<file path="config.mk">
export PLATFORM = ihp-sg13g2
export DESIGN_NAME = triumph_imem_flat
export DESIGN_NICKNAME = d
export VERILOG_FILES = /design/src/rtl/triumph_imem_if.sv /design/src/rtl/triumph_imem.sv /design/src/flat_wrapper.sv
export SDC_FILE = /design/constraint.sdc
export NUM_CORES = 1
export LEC_CHECK = 0
export BUFFER_PORTS_ARGS = -buffer_cell sg13g2_buf_2
export CAP_MARGIN = 20
export CELL_PAD_IN_SITES_DETAIL_PLACEMENT = 0
export CELL_PAD_IN_SITES_GLOBAL_PLACEMENT = 1
export CORE_MARGIN = 20
export CORE_UTILIZATION = 36
export CTS_CLUSTER_DIAMETER = 30
export DETAILED_ROUTE_END_ITERATION = 7
export GPL_ROUTABILITY_DRIVEN = 0
export PLACE_DENSITY_LB_ADDON = 0.1
export SLEW_MARGIN = 30
export SYNTH_ARGS = -nofsm -noshare
export SYNTH_HDL_FRONTEND = slang
export SYNTH_SLANG_ARGS = --single-unit
</file>
<file path="constraint.sdc">
create_clock -name clk_i -period 4.54 [get_ports clk_i]
set_clock_uncertainty 0.15 [all_clocks]
set_input_delay 0.227 -clock clk_i [delete_from_list [all_inputs] [get_ports clk_i]]
set_output_delay 0.227 -clock clk_i [all_outputs]
set_load 0.05 [all_outputs]
</file>
<file path="src/rtl/triumph_imem_if.sv">
// Bus bundle between triumph_imem, the core's fetch stage and the program-load source.
interface triumph_imem_if #(
    parameter int AW = 5
);
    logic [31:0] instr_addr_i;
    logic [31:0] instr_rdata_o;
    logic        ld_start_i;
    logic        ld_valid_i;
    logic [7:0]  ld_data_i;
    logic        ld_last_i;
    logic        ld_ready_o;
    logic [AW:0] ld_words_o;
    logic [7:0]  ld_csum_o;
    logic        core_hold_o;

    modport slave (
        input  instr_addr_i, ld_start_i, ld_valid_i, ld_data_i, ld_last_i,
        output instr_rdata_o, ld_ready_o, ld_words_o, ld_csum_o, core_hold_o
    );

    modport master (
        output instr_addr_i, ld_start_i, ld_valid_i, ld_data_i, ld_last_i,
        input  instr_rdata_o, ld_ready_o, ld_words_o, ld_csum_o, core_hold_o
    );
endinterface

</file>
<file path="src/rtl/triumph_imem.sv">
// Triumph instruction memory: zero-latency fetch port plus byte-serial program loader.
// Optional TRIUMPH_IMEM_CHECKSUM_EN adds a modulo-256 sum of loaded bytes on ld_csum_o.
module triumph_imem #(
    parameter int DEPTH = 32,
    parameter int AW    = 5
) (
    input  logic          clk_i,
    input  logic          rst_i,
    triumph_imem_if.slave bus
);
    typedef enum logic [1:0] {IDLE, LOAD, RUN} state_e;

    localparam logic [AW:0] LAST_WORD = (AW+1)'(DEPTH - 1);

    state_e      state_q, state_d;
    logic [AW:0] words_q, words_d;
    logic [1:0]  bcnt_q, bcnt_d;
    logic [23:0] buf_q, buf_d;
    logic [31:0] mem [DEPTH];

    logic        accept;
    logic        wr_en;
    logic [31:0] merged;

    assign bus.ld_ready_o = (state_q == LOAD) & ~bus.ld_start_i;
    assign accept         = bus.ld_valid_i & bus.ld_ready_o;
    assign wr_en          = accept & ((bcnt_q == 2'd3) | bus.ld_last_i);
    // Unfilled bytes of buf_q are always zero, so a short final word is zero-padded for free.
    assign merged         = {8'h00, buf_q} | (32'(bus.ld_data_i) << {bcnt_q, 3'b000});

    always_comb begin
        state_d = state_q;
        words_d = words_q;
        bcnt_d  = bcnt_q;
        buf_d   = buf_q;
        if (bus.ld_start_i) begin
            state_d = LOAD;
            words_d = '0;
            bcnt_d  = '0;
            buf_d   = '0;
        end else if (accept) begin
            bcnt_d = wr_en ? 2'd0 : bcnt_q + 2'd1;
            buf_d  = wr_en ? 24'h0 : merged[23:0];
            if (wr_en) begin
                words_d = words_q + 1'b1;
                if (bus.ld_last_i || words_q == LAST_WORD) begin
                    state_d = RUN;
                end
            end
        end
    end

    always_ff @(posedge clk_i or posedge rst_i) begin
        if (rst_i) begin
            state_q <= IDLE;
            words_q <= '0;
            bcnt_q  <= '0;
            buf_q   <= '0;
        end else begin
            state_q <= state_d;
            words_q <= words_d;
            bcnt_q  <= bcnt_d;
            buf_q   <= buf_d;
        end
    end

    always_ff @(posedge clk_i) begin
        if (wr_en) begin
            mem[words_q[AW-1:0]] <= merged;
        end
    end

    assign bus.instr_rdata_o = (state_q == RUN && bus.instr_addr_i < 32'(DEPTH))
                               ? mem[bus.instr_addr_i[AW-1:0]] : 32'h0;
    assign bus.core_hold_o   = (state_q != RUN);
    assign bus.ld_words_o    = words_q;

`ifdef TRIUMPH_IMEM_CHECKSUM_EN
    logic [7:0] csum_q, csum_d;

    always_comb begin
        csum_d = csum_q;
        if (bus.ld_start_i) begin
            csum_d = '0;
        end else if (accept) begin
            csum_d = csum_q + bus.ld_data_i;
        end
    end

    always_ff @(posedge clk_i or posedge rst_i) begin
        if (rst_i) begin
            csum_q <= '0;
        end else begin
            csum_q <= csum_d;
        end
    end

    assign bus.ld_csum_o = csum_q;
`else
    assign bus.ld_csum_o = 8'h00;
`endif
endmodule

</file>
<file path="src/flat_wrapper.sv">
// flat-port wrapper written by rule: the top's interface ports become plain ports
module triumph_imem_flat 
#(
    parameter int DEPTH = 32,
    parameter int AW    = 5
)
  (clk_i, rst_i, bus_instr_addr_i, bus_ld_start_i, bus_ld_valid_i, bus_ld_data_i, bus_ld_last_i, bus_instr_rdata_o, bus_ld_ready_o, bus_ld_words_o, bus_ld_csum_o, bus_core_hold_o);
  triumph_imem_if #(.AW(AW)) bus_i ();
  input  logic clk_i;
  input  logic rst_i;
  input wire logic [$bits(bus_i.instr_addr_i)-1:0] bus_instr_addr_i;
  input wire logic [$bits(bus_i.ld_start_i)-1:0] bus_ld_start_i;
  input wire logic [$bits(bus_i.ld_valid_i)-1:0] bus_ld_valid_i;
  input wire logic [$bits(bus_i.ld_data_i)-1:0] bus_ld_data_i;
  input wire logic [$bits(bus_i.ld_last_i)-1:0] bus_ld_last_i;
  output wire logic [$bits(bus_i.instr_rdata_o)-1:0] bus_instr_rdata_o;
  output wire logic [$bits(bus_i.ld_ready_o)-1:0] bus_ld_ready_o;
  output wire logic [$bits(bus_i.ld_words_o)-1:0] bus_ld_words_o;
  output wire logic [$bits(bus_i.ld_csum_o)-1:0] bus_ld_csum_o;
  output wire logic [$bits(bus_i.core_hold_o)-1:0] bus_core_hold_o;
  assign bus_i.instr_addr_i = bus_instr_addr_i;
  assign bus_i.ld_start_i = bus_ld_start_i;
  assign bus_i.ld_valid_i = bus_ld_valid_i;
  assign bus_i.ld_data_i = bus_ld_data_i;
  assign bus_i.ld_last_i = bus_ld_last_i;
  assign bus_instr_rdata_o = bus_i.instr_rdata_o;
  assign bus_ld_ready_o = bus_i.ld_ready_o;
  assign bus_ld_words_o = bus_i.ld_words_o;
  assign bus_ld_csum_o = bus_i.ld_csum_o;
  assign bus_core_hold_o = bus_i.core_hold_o;
  triumph_imem #(.DEPTH(DEPTH), .AW(AW)) u_core (.clk_i(clk_i), .rst_i(rst_i), .bus(bus_i));
endmodule
</file>
After elaboration in Yosys (flattened, before gate mapping)
Memory sizes are Yosys's and may differ from the RTL's.
Index checks and enable logic that the tools add are counted.
- register bits: 34
- memory bits (writable): 1024
- output and inout port bits: 48
- word-level logic and storage cells: 43
- memories: 1
- add/sub/neg operators: 2
- order comparisons: 1
- equality and inequality tests: 5
- shifts and indexed selects: 1
- muxes and demuxes: 16
- bitwise logic cells: 6
- reduce and logical (&&, ||, !) cells: 7
- memory list (name ; depth ; width ; read ports ; clocked after Yosys merged registers in ; wr ports ; RTL line ; source):
    u_core.mem ; 32 ; 32 ; 1 ; 0 ; 1 ; triumph_imem.sv:19 ; logic [31:0] mem [DEPTH];
- operators with widths (kind ; number):
    $mux W24 ; 3
    $lt A32 B6 Y1 const B ; 1
    $mux W32 ; 1
    $or A24 B32 Y32 ; 1
    $shl A8 B5 Y32 ; 1
    $mux W6 ; 3
    $mux W2 ; 7
    $add A6 B1 Y6 const B ; 1
    $eq A6 B5 Y1 const B ; 1
    $reduce_bool A2 Y1 ; 3
    $eq A2 B2 Y1 const B ; 2
    $and A1 B1 Y1 ; 3
    $reduce_and A3 Y1 ; 1
    $add A2 B1 Y2 const B ; 1
    $eq A2 B1 Y1 const B ; 1
    $mux W1 ; 2
    $ne A2 B2 Y1 const B ; 1
    $reduce_and A2 Y1 ; 1
    $logic_and A1 B1 Y1 ; 1
    $logic_or A1 B1 Y1 ; 1
    $not A1 Y1 ; 1
    $or A1 B1 Y1 ; 1

Depth between registers and ports, before layout
Gate-level depths: netlist (run 1).
- word-level depth: 7
- depth in mapped cells: 10
- gate-level depth less buffers: 5

Least setup slack after synthesis (run 1)
Ideal clock, no wire load.
- path type: flip-flop to output port
- start: register u_core.state_q[0]
- end: output bus_instr_rdata_o[0]
- arrival time: 1.744 ns
- required time: 4.163 ns
- setup slack: 2.419 ns
- stages on the path, launching flop included: 9
- buffers on the path: 4
- path through: dfrbpq_1 -> buf_4 -> inv_1 -> nand2_1 -> or4_1 -> buf_2 -> buf_4 -> buf_4 -> nor4_1
- longest elaborated chain between the ends: 3
- ends and longest elaborated chain (item ; RTL line ; source):
    start: declaration ; triumph_imem.sv:15 ; state_e state_q, state_d;
    start signal: assignment ; triumph_imem.sv:60 ; state_q <= state_d;
    $eq A2 B2 Y1 ; triumph_imem.sv:73 ; assign bus.instr_rdata_o = (state_q == RUN && bus.instr_addr_i < 32'(DEPTH))
    $logic_and A1 B1 Y1 ; triumph_imem.sv:73 ;
    $mux W32 ; triumph_imem.sv:74 ; ? mem[bus.instr_addr_i[AW-1:0]] : 32'h0;
    end: declaration ; flat_wrapper.sv:16 ; output wire logic [$bits(bus_i.instr_rdata_o)-1:0] bus_instr_rdata_o;
Every way passes these cells.

Final worst setup path (run 1)
- start: register u_core.bcnt_q[0]
- end: memory u_core.mem[6][19]
- longest elaborated chain between the ends: 5
- ends and longest elaborated chain (item ; RTL line ; source):
    start: declaration ; triumph_imem.sv:17 ; logic [1:0] bcnt_q, bcnt_d;
    start signal: assignment ; triumph_imem.sv:62 ; bcnt_q <= bcnt_d;
    $eq A2 B2 Y1 ; triumph_imem.sv:27 ; assign wr_en = accept & ((bcnt_q == 2'd3) | bus.ld_last_i);
    $or A1 B1 Y1 ; triumph_imem.sv:27 ;
    $and A1 B1 Y1 ; triumph_imem.sv:27 ;
    $mux W1 ; triumph_imem.sv:68 ; if (wr_en) begin
    $mux W1 (implied by the code) ; triumph_imem.sv:69 ; mem[words_q[AW-1:0]] <= merged;
    end: declaration ; triumph_imem.sv:19 ;
Parallel ways exist; a longest one is shown, timed or not.

==> results.toml, run 1 <==
[drt]
detail_route.wl_per_cell_um = 33.7
wl_mm = 214
via_count = 36600
drc = 0
drtIter0Drc = 1531
via_per_inst = 5.76
first_pass_iters = 4
ant_nets = 0

[worst_setup_path]
startpoint_type = "register"
crit_cells = 10
reg2reg_depth = 10
worstPathRequired_ps = 4700
path_buf_inv = 5
crit_path_frequent_cell = "buf_1"
critical_path.slowest_cell = "nand4_1"
critPathCapture = "u_core.mem[6][19]$_DFFE_PP_"
path_class = "register to register"
worstReg2RegStart = "u_core.bcnt_q[0]$_DFFE_PP0P_"
cp_cell_sequence = "a21o_2 -> and4_2 -> buf_1 -> buf_1 -> buf_1 -> nand4_1 -> buf_4 -> buf_1 -> nand2_1 -> o21ai_1"
critPathTopFamily = "simple AND/OR/NAND/NOR gates"
crit_path_start = "u_core.bcnt_q[0]$_DFFE_PP0P_"
critPathArrivalTime_ps = 3240
critical-path-max-stage-delay_ps = 1030
r2r-end = "u_core.mem[6][19]$_DFFE_PP_"
path_max_fanout = 8
r2r_slack_ps = 1460
end_kind = "register"

[timing]
fin_crit_sh_pct = 67.8
clock.fmax_ghz = 0.325
slew-limit-headroom_pct = 49.0
period_minus_slack_ps = 3080
worst_pin_slew_ps = 1280
rsz0062_at_grt = "false"
finalHoldViolations = 0
finalSetupViolCount = 0
drv_fanout = 2
finalMaxSlewViolations = 0
setup-tns-final_ps = 0

[floorplanning]
core_um2 = 252000
die_w_um = 545
dieArea_um2 = 297000
boundaryPins = 93
die_h_um = 545
initial_core_util_pct = 36.5
rows = 132
tap_cells = 0

[global_route]
grt_util_metal4_pct = 0.0775
grt_remaining_overflow = 0
grt_usage_pct = 9.18
grtUsagemetal3_pct = 15.0
grt_max_degree = 17
grt_most_used_layer = "Metal2"
use_metal2_pct = 22.3
grt_pass1_vias = 37400
grt_pass1_wl_mm = 306
antenna_found_initial = 2

[pwr]
p_leak_nw = 9160
vdd_drop_max_mv = 10.9
p_per_area_nw_per_um2 = 283

[final_layout]
drive_gt1_share_pct = 12.1
multi_input_area_um2 = 31800
fillers = 14300
final_cells = 6348
area_growth_pct = 30.5
final_nets = 6125
seq_area_um2 = 51800

[clock_tree]
clk_path_buf_depth = 4
htreeDepth = 6
cts_sinks = 1058
clock_latency_ps = 450
post-cts-setup-buffer-count = 0
numCtsBuffers = 457
cts_tree = "done"
clock-root-buffer = "buf_16"
clkTransAtPathRegs_ps = 20
postCtsResizedCells = 0
hold_buffers = 9

[synthesis]
ys_seq_elements = 1058
synth_seq_area_share_pct = 56.4
ys_types = 39
yosys_warnings = 1
syn_avg_cell_area_um2 = 21.0
ys.flop_type = "dfrbpq_1"
synth_area_um2 = 91800
syn_inst = 4363

[placement]
io_buffers = 84
hpwlAfterDp_mm = 163
dp_cells = 5612

[min_path]
hold_path_class = "primary input to register"

[outcome]
violations = "fanout limit"
status = "finished with violations"

[run]
cap_violations = 0
==> placed cells by master, fill, tap and decap left out, drive strengths merged, types with 2 or more instances in the layout <==
cell type	n
a21o	2
a21oi	66
a221oi	22
a22oi	3
and2	5
buf	1195
dfrbpq	1058
dlygate4sd3	9
inv	254
mux2	27
mux4	265
nand2	1065
nand2b	54
nand3	20
nand4	19
nor2	80
nor2b	23
nor3	7
nor4	14
o21ai	1083
or2	18
or4	18
tiehi	1024
tielo	8
xnor2	4
==> cell families (layout without fill, tap and decap cells) <==
family	Yosys count	in the layout	share of synthesized area (%)
buffers and inverters	504	1458	8.91
XOR/XNOR	5	5	0.0790
flip-flops	1058	1058	56.4
multiplexers	292	292	11.5
AO/OA/AOI/OAI	1176	1176	11.8
AND/OR/NAND/NOR	1326	1326	11.3
other	2	1033	0.0158
==> cell usage after synthesis, types with 3 or more instances <==
master	instances	area, µm²
o21ai_1	1083	9820
dfrbpq_1	1058	51800
nand2_1	1009	7320
mux4_1	265	10100
buf_4	183	2660
buf_1	162	1180
nor2_1	79	573
buf_16	71	3220
a21oi_1	66	599
nand2_2	56	610
nand2b_1	54	490
buf_2	51	463
mux2_1	27	490
buf_8	25	590
a221oi_1	22	319
nor2b_1	21	191
nand3_1	20	181
nand4_1	19	207
or2_1	18	163
or4_1	18	261
nor4_1	14	152
inv_1	9	49.0
nor3_1	6	54.4
and2_1	5	45.4
xnor2_1	4	58.1
a22oi_1	3	32.5
==> metrics by stage <==
step | utilization [%] | setup WS, ps | hold WS (ps) | power, mW | instance area, µm²
final | 47.6 | 1460 | 48.7 | 33.9 | 120000
after global routing | 47.6 | 1200 | 6.80 | 34.6 | 120000
after CTS | 47.6 | 1390 | 3.14 | 34.0 | 120000
after detailed placement | 38.4 | 1360 | 125 | 13.6 | 96600
after global placement | 38.4 | 1340 | 120 | 13.6 | 96600
after floorplan | - | 2420 | 112 | 13.4 | 99300
==> per-layer routing <==
metal	share of wire (%)	routed length (µm)	up-vias
Metal3	44	94700	403
Metal5	0.033	71	-
Metal2	54	115000	17100
Metal4	1.7	3660	10
Metal1	-	-	19000
==> how the worst min path moves through the flow <==
stage / to / slack [ps] / cells after the start / startpoint
after CTS: u_core.mem[4][28]$_DFFE_PP_ / 3 / 3 / bus_ld_data_i[4]
after global placement: u_core.mem[11][10]$_DFFE_PP_ / 120 / 2 / u_core.mem[11][10]$_DFFE_PP_
final: u_core.mem[4][28]$_DFFE_PP_ / 50 / 3 / bus_ld_data_i[4]
after floorplan: u_core.mem[12][0]$_DFFE_PP_ / 110 / 2 / u_core.mem[12][0]$_DFFE_PP_
after detailed placement: u_core.mem[9][13]$_DFFE_PP_ / 130 / 2 / u_core.mem[9][13]$_DFFE_PP_
after global routing: u_core.mem[4][28]$_DFFE_PP_ / 7 / 3 / bus_ld_data_i[4]
==> power by group <==
| group | total, mW | switching, mW | internal (mW) |
|---|---|---|---|
| combinational | 0.753 | 0.424 | 0.329 |
| sequential | 12.7 | 0.0173 | 12.7 |
| clock | 20.4 | 5.06 | 15.3 |
==> worst reg2reg max path, delay by kind of cell (launching register included) <==
family                 cells  stage delay, ps
buffers and inverters      5            1020
AND/OR/NAND/NOR            3            1350
flip-flops                 1             230
AO/OA/AOI/OAI              2             200
==> state kept, by name (all words and copies together) (netlist names) <==
register / cells
u_core.bcnt_q: 2
u_core.bus.ld_words_o: 6
u_core.buf_q: 24
u_core.mem: 1024
u_core.state_q: 2
==> cell type report <==
cell class	count	share of cell area, %
repair buffers	720	4.65
multi-input cells	2799	26.6
tie cells	1032	6.25
inverters	12	0.0621
clock inverters	242	1.24
flip-flops and latches	1058	43.3
diodes	1	0.00454
clock buffers	484	18.0
Note: power is estimated with default switching activity, not from simulation.
==> inputs of run 2 (changes only) <==
--- a/config.mk
+++ b/config.mk
@@ -5,6 +5,7 @@
 export SDC_FILE = /design/constraint.sdc
 export NUM_CORES = 1
 export LEC_CHECK = 0
+export ABC_AREA = 1
 export BUFFER_PORTS_ARGS = -buffer_cell sg13g2_buf_2
 export CAP_MARGIN = 20
 export CELL_PAD_IN_SITES_DETAIL_PLACEMENT = 0
==> constraint.sdc (replaced) <==
create_clock -name clk_i -period 3.2 [get_ports clk_i]
set_clock_uncertainty 0.15 [all_clocks]
set_input_delay 0.16 -clock clk_i [delete_from_list [all_inputs] [get_ports clk_i]]
set_output_delay 0.16 -clock clk_i [all_outputs]
set_load 0.05 [all_outputs]
==> results.toml, run 2 <==
[worst_setup_path]
critPathTopFamily = "buffers and inverters"
r2r-end = "u_core.mem[28][29]$_DFFE_PP_"
crit_path_frequent_cell = "buf_2"
path_max_fanout = 8
crit_cells = 9
cp_cell_sequence = "inv_1 -> nand4_1 -> nor2_1 -> buf_2 -> buf_2 -> buf_2 -> nand2_1 -> nor2b_1 -> buf_2"
critical-path-max-stage-delay_ps = 310
crit_path_start = "u_core.state_q[0]$_DFFE_PP0P_"
path_buf_inv = 5
r2r_slack_ps = 720
worstPathRequired_ps = 2890
reg2reg_depth = 10
critPathArrivalTime_ps = 2470
startpoint_type = "register"
critical_path.slowest_cell = "nor2b_1"
end_kind = "output pin"
path_class = "register to output pin"
critPathCapture = "bus_instr_rdata_o[16]"
worstReg2RegStart = "u_core.state_q[0]$_DFFE_PP0P_"

[timing]
fin_crit_sh_pct = 86.7
period_minus_slack_ps = 2780
worst_pin_slew_ps = 803
rsz0062_at_grt = "false"
setup_slack_ps = 425
drv_fanout = 2
finalHoldViolations = 0
finalMaxSlewViolations = 0
clock.fmax_ghz = 0.360
finalSetupViolCount = 0
slew-limit-headroom_pct = 68.0
setup-tns-final_ps = 0

[clock_tree]
htreeDepth = 6
post-cts-setup-buffer-count = 0
cts_sinks = 1058
clock_latency_ps = 460
clkTransAtPathRegs_ps = 20
clock-root-buffer = "buf_16"
clk_path_buf_depth = 4
cts_tree = "done"
numCtsBuffers = 458

[synthesis]
syn_avg_cell_area_um2 = 15.1
synth-compound-area-share_pct = 7.42
synth-simple-area-share_pct = 31.8
yosys_warnings = 1
yosys-top-cells-count = "1747 x nand2_1, 1058 x dfrbpq_1, 986 x nand3_1, 690 x o21ai_1, 500 x nand2b_1"
ys_types = 28
synth_area_um2 = 101000
ys.flop_type = "dfrbpq_1"
syn_inst = 6667
synth_top_area_share_pct = 51.4
synth_most_common_cell = "nand2_1"
synth_comb_area_leader = "simple AND/OR/NAND/NOR gates"
synth_seq_area_share_pct = 51.4
synth_area_leaders = "dfrbpq_1 51%, nand2_1 13%, nand3_1 8.9%"
muxShareOfSynthArea_pct = 0
ys_seq_elements = 1058
yosys.area_share.xor_xnor_pct = 0
synth_top_cell_by_area = "dfrbpq_1"

[final_layout]
final_nets = 8558
area_growth_pct = 30.6
final_cells = 8775
final_cell_mix = "1747 x nand2_1, 1058 x dfrbpq_1, 1024 x tiehi"
drive_gt1_share_pct = 9.64
fin_util_pct = 47.4
layout_commonest_cell = "nand2_1"
largest_reg_flops = 1024

[drt]
via_count = 48900
detail_route.wl_per_cell_um = 32.1
drc = 0
first_pass_iters = 5
wl_mm = 282
ant_nets = 0
via_per_inst = 5.58
drtIter0Drc = 2236

[min_path]
hold_path_class = "primary input to register"

[floorplanning]
boundaryPins = 93
die_h_um = 569
core_um2 = 278000
tap_cells = 0
initial_core_util_pct = 36.3
rows = 139
dieArea_um2 = 324000
die_w_um = 569

[global_route]
grt_remaining_overflow = 0
grt_pass1_vias = 50200
grt_pass1_wl_mm = 404
grt_usage_pct = 11.0
antenna_found_initial = 6
grt_max_degree = 17

[outcome]
status = "finished with violations"
violations = "fanout limit"

[pwr]
vdd_drop_max_mv = 14.1
p_leak_nw = 9950
p_per_area_nw_per_um2 = 371

[placement]
hpwlAfterDp_mm = 213
dp_cells = 8043
io_buffers = 84
post-place-ws_ps = 306

[run]
cap_violations = 0
run 2: cell count changes after synthesis, sizes merged, moves of 27 or more:
cell,previous run,this run
o21ai,1083,690
nand2b,54,500
mux2,27,0
a21oi,66,134
buf,492,655
mux4,265,0
nor2,80,340
nand3b,1,205
nand3,20,986
inv,12,267
nand2,1065,1761
run 2: cell families (layout without fill, tap and decap cells):
logic type / count (synthesis) / in the layout
other: 2 / 1033
flip-flops: 1058 / 1058
AO/OA/AOI/OAI: 824 / 824
AND/OR/NAND/NOR: 3861 / 3861
buffers and inverters: 922 / 1999
run 2: per-stage QoR:
| step | total power, mW | instance area [µm²] | hold slack (ps) |
|---|---|---|---|
| finish | 48.8 | 132000 | 99.5 |
| global route | 49.8 | 132000 | 51.1 |
| CTS | 48.9 | 132000 | 2.07 |
| detailed placement | 19.8 | 108000 | 127 |
| global placement | 19.8 | 108000 | 123 |
| floorplan | 19.2 | 108000 | 112 |
run 2: cell type report:
class,instances,area (µm²)
Inverter,267,1460
Antenna cell,1,5.44
Tie cell,1032,7490
Clock buffer,487,21600
Multi-Input combinational cell,4685,39500
Timing Repair Buffer,1011,8140
Fill cell,16700,146000
Sequential cell,1058,51800
Clock inverter,234,1500
run 2: worst min-delay path: cells and delay by family:
family	cells	cell delay, ps
buf+inv	2	180
simple gates	3	320
run 2: layer usage:
layer   vias up  global-route usage (%)  wire (µm)
Metal5        -                       0        132
Metal4       20                   0.169       6620
Metal3      795                    19.0     132000
Metal2    22700                    25.3     142000
Metal1    25400                       -          -
run 2: how the worst min path moves through the flow:
stage	from	end	slack, ps	cells past startpoint
2_1_floorplan	u_core.mem[0][19]$_DFFE_PP_	u_core.mem[0][19]$_DFFE_PP_	110	2
3_3_place_gp	u_core.mem[10][7]$_DFFE_PP_	u_core.mem[10][7]$_DFFE_PP_	120	2
3_5_place_dp	u_core.mem[10][29]$_DFFE_PP_	u_core.mem[10][29]$_DFFE_PP_	130	2
4_1_cts	bus_ld_data_i[4]	u_core.mem[11][28]$_DFFE_PP_	2	5
5_1_grt	bus_ld_data_i[4]	u_core.mem[11][28]$_DFFE_PP_	50	5
6_report	bus_ld_data_i[4]	u_core.mem[11][28]$_DFFE_PP_	100	5
run 2: power by group:
part / internal, mW / switching [mW] / total, mW
Clock: 21.8 / 7.33 / 29.2
Combinational: 0.458 / 1.12 / 1.58
Sequential: 18.1 / 0.0349 / 18.1
run 2: repair_timing:
item | 4_1_cts | 5_1_grt
gates resized for setup | 1 | 1
hold endpoints to repair | 35 | 0
setup endpoints to repair | 2 | 1
hold buffers | 10 | 0
pin swaps | 0 | 0
==> inputs of run 3 (changes only) <==
--- a/config.mk
+++ b/config.mk
@@ -5,14 +5,12 @@
 export SDC_FILE = /design/constraint.sdc
 export NUM_CORES = 1
 export LEC_CHECK = 0
-export ABC_AREA = 1
 export BUFFER_PORTS_ARGS = -buffer_cell sg13g2_buf_2
 export CAP_MARGIN = 20
 export CELL_PAD_IN_SITES_DETAIL_PLACEMENT = 0
 export CELL_PAD_IN_SITES_GLOBAL_PLACEMENT = 1
 export CORE_MARGIN = 20
 export CORE_UTILIZATION = 36
-export CTS_CLUSTER_DIAMETER = 30
 export DETAILED_ROUTE_END_ITERATION = 7
 export GPL_ROUTABILITY_DRIVEN = 0
 export PLACE_DENSITY_LB_ADDON = 0.1
@@ -20,3 +18,4 @@
 export SYNTH_ARGS = -nofsm -noshare
 export SYNTH_HDL_FRONTEND = slang
 export SYNTH_SLANG_ARGS = --single-unit
+export TNS_END_PERCENT = 20
==> results.toml, run 3 (synthesis gave the netlist of run 1 again) <==
[clock_tree]
htreeDepth = 5
cts_tree = "done"
clock-root-buffer = "buf_16"
clkTransAtPathRegs_ps = 30
clk_path_buf_depth = 4
post-cts-setup-buffer-count = 0
clock_latency_ps = 430
cts_sinks = 1058
numCtsBuffers = 182

[worst_setup_path]
critPathArrivalTime_ps = 2490
reg2reg_depth = 7
crit_path_frequent_cell = "buf_2"
end_kind = "output pin"
path_max_fanout = 7
worstReg2RegStart = "u_core.bcnt_q[0]$_DFFE_PP0P_"
cp_cell_sequence = "inv_1 -> nand2_1 -> or4_2 -> buf_1 -> buf_2 -> or4_1 -> a221oi_1 -> buf_2"
startpoint_type = "register"
r2r_slack_ps = 590
worstPathRequired_ps = 2890
critical_path.slowest_cell = "or4_2"
critical-path-max-stage-delay_ps = 450
path_class = "register to output pin"
r2r-end = "u_core.mem[16][17]$_DFFE_PP_"

[final_layout]
area_growth_pct = 15.5
layout_commonest_cell = "o21ai_1"
final_nets = 5913
largest_reg_flops = 1024
final_cell_mix = "1083 x o21ai_1, 1058 x dfrbpq_1, 1024 x tiehi"
drive_gt1_share_pct = 7.48
antenna_cells = 0

[floorplanning]
dieArea_um2 = 297000
tap_cells = 0
die_w_um = 545
rows = 132
core_um2 = 252000
boundaryPins = 93
initial_core_util_pct = 36.5
die_h_um = 545

[drt]
wl_metal4_mm = 2.63
via_per_inst = 5.98
ant_nets = 0
first_pass_iters = 4
wl_metal3_mm = 99.4
detail_route.wl_per_cell_um = 36.3
via_count = 35100
drtIter0Drc = 1336
drc = 0
wl_mm = 213
metal2_length_mm = 111

[global_route]
grt_max_degree = 17
grt_usage_pct = 9.14
grt_pass1_vias = 36600
grt_remaining_overflow = 0
grt_pass1_wl_mm = 302
antenna_found_initial = 2

[pwr]
pwr-share-clk_pct = 40.3
combinationalPowerShare_pct = 3.4
p_switching_mw = 4.98
p_leak_nw = 9690
vdd_drop_max_mv = 20.4
p_per_area_nw_per_um2 = 302
pwr-share-seq_pct = 56.3
p_int_mw = 27.0
switching_share_pct = 15.6

[timing]
finalMaxSlewViolations = 0
fin_crit_sh_pct = 87.5
clock.fmax_ghz = 0.357
worst_pin_slew_ps = 926
drv_fanout = 1
rsz0062_at_grt = "false"
slew-limit-headroom_pct = 63.1
period_minus_slack_ps = 2800
hold-worst-slack_ps = 95.0
finalHoldViolations = 0
setup-tns-final_ps = 0
finalSetupViolCount = 0

[outcome]
status = "finished with violations"
violations = "fanout limit"

[placement]
io_buffers = 84
hpwlAfterDp_mm = 163

[run]
cap_violations = 0

[min_path]
hold_path_class = "primary input to async pin"
## run 3: changes by cell type in the layout (fill, tap and decap cells not counted), moves of 27 or more
cell / change
nand3_1: -966
nand2_1: -738
nand2b_1: -446
o21ai_1: +393
inv_1: -373
buf_16: -277
mux4_1: +265
nor2_1: -258
nand3b_1: -204
buf_1: -200
inv_2: -112
a21oi_1: -67
nand2_2: +42
mux2_1: +27
## run 3: how the worst max path moves through the flow
| stage | startpoint | end | slack, ps | depth (start not counted) |
|---|---|---|---|---|
| 5_1_grt | u_core.state_q[0]$_DFFE_PP0P_ | bus_instr_rdata_o[5] | 50 | 8 |
| 3_5_place_dp | bus_instr_addr_i[0] | bus_instr_rdata_o[7] | 470 | 10 |
| 2_1_floorplan | u_core.state_q[0]$_DFFE_PP0P_ | bus_instr_rdata_o[0] | 1150 | 8 |
| 3_3_place_gp | bus_ld_start_i | u_core.mem[16][17]$_DFFE_PP_ | 490 | 8 |
| 4_1_cts | u_core.state_q[0]$_DFFE_PP0P_ | bus_instr_rdata_o[5] | 70 | 8 |
| 6_report | u_core.state_q[0]$_DFFE_PP0P_ | bus_instr_rdata_o[5] | 400 | 8 |
## run 3: power groups by stage
stage | Combinational (mW) | Clock, mW | Sequential (mW)
after detailed placement | 1.07 | 0 | 18.2
after global placement | 1.07 | 0 | 18.2
after CTS | 1.08 | 13.0 | 18.0
final | 1.08 | 12.9 | 18.0
after floorplan | 0.825 | 0 | 18.2
after global routing | 1.18 | 13.5 | 18.0
## run 3: metal layers
metal | GRT usage (%) | vias to the layer above | part of all wire, %
Metal1 | - | 18300 | -
Metal4 | 0.114 | 6 | 1.2
Metal3 | 15.8 | 315 | 47
Metal2 | 21.1 | 16500 | 52
Metal5 | 0 | - | 0.021
## run 3: final cells by class
class,count,area [µm²]
inverters,12,74.4
flip-flops and latches,1058,51800
tie cells,1032,7490
multi-input cells,2799,31800
repair buffers,783,6380
fillers,15000,146000
clock buffers,188,8530
## run 3: through the flow
step,power [mW],worst slack (ps),utilization [%],instance area [µm²],cells
after floorplan,19.0,1150,-,99300,5393
after global placement,19.3,493,38.7,97400,5671
final,32.0,401,42.2,106000,5872
after CTS,32.1,71.5,42.2,106000,5872
after detailed placement,19.2,469,38.7,97400,5671
after global routing,32.7,53.3,42.2,106000,5872
## run 3: repair_timing
action / 4_1_cts / 5_1_grt
endpoints found under the setup margin: 0 / 1
endpoints found under the hold margin: 41 / 0
hold buffers: 13 / 0
gates resized for setup: 0 / 1
## run 3: critical path, delay by kind of cell, from the launching register on
family	cells	cell delay, ps
and+or+nand+nor	3	820
AOI/OAI and AO/OA	1	280
DFF	1	200
buffers and inverters	4	740
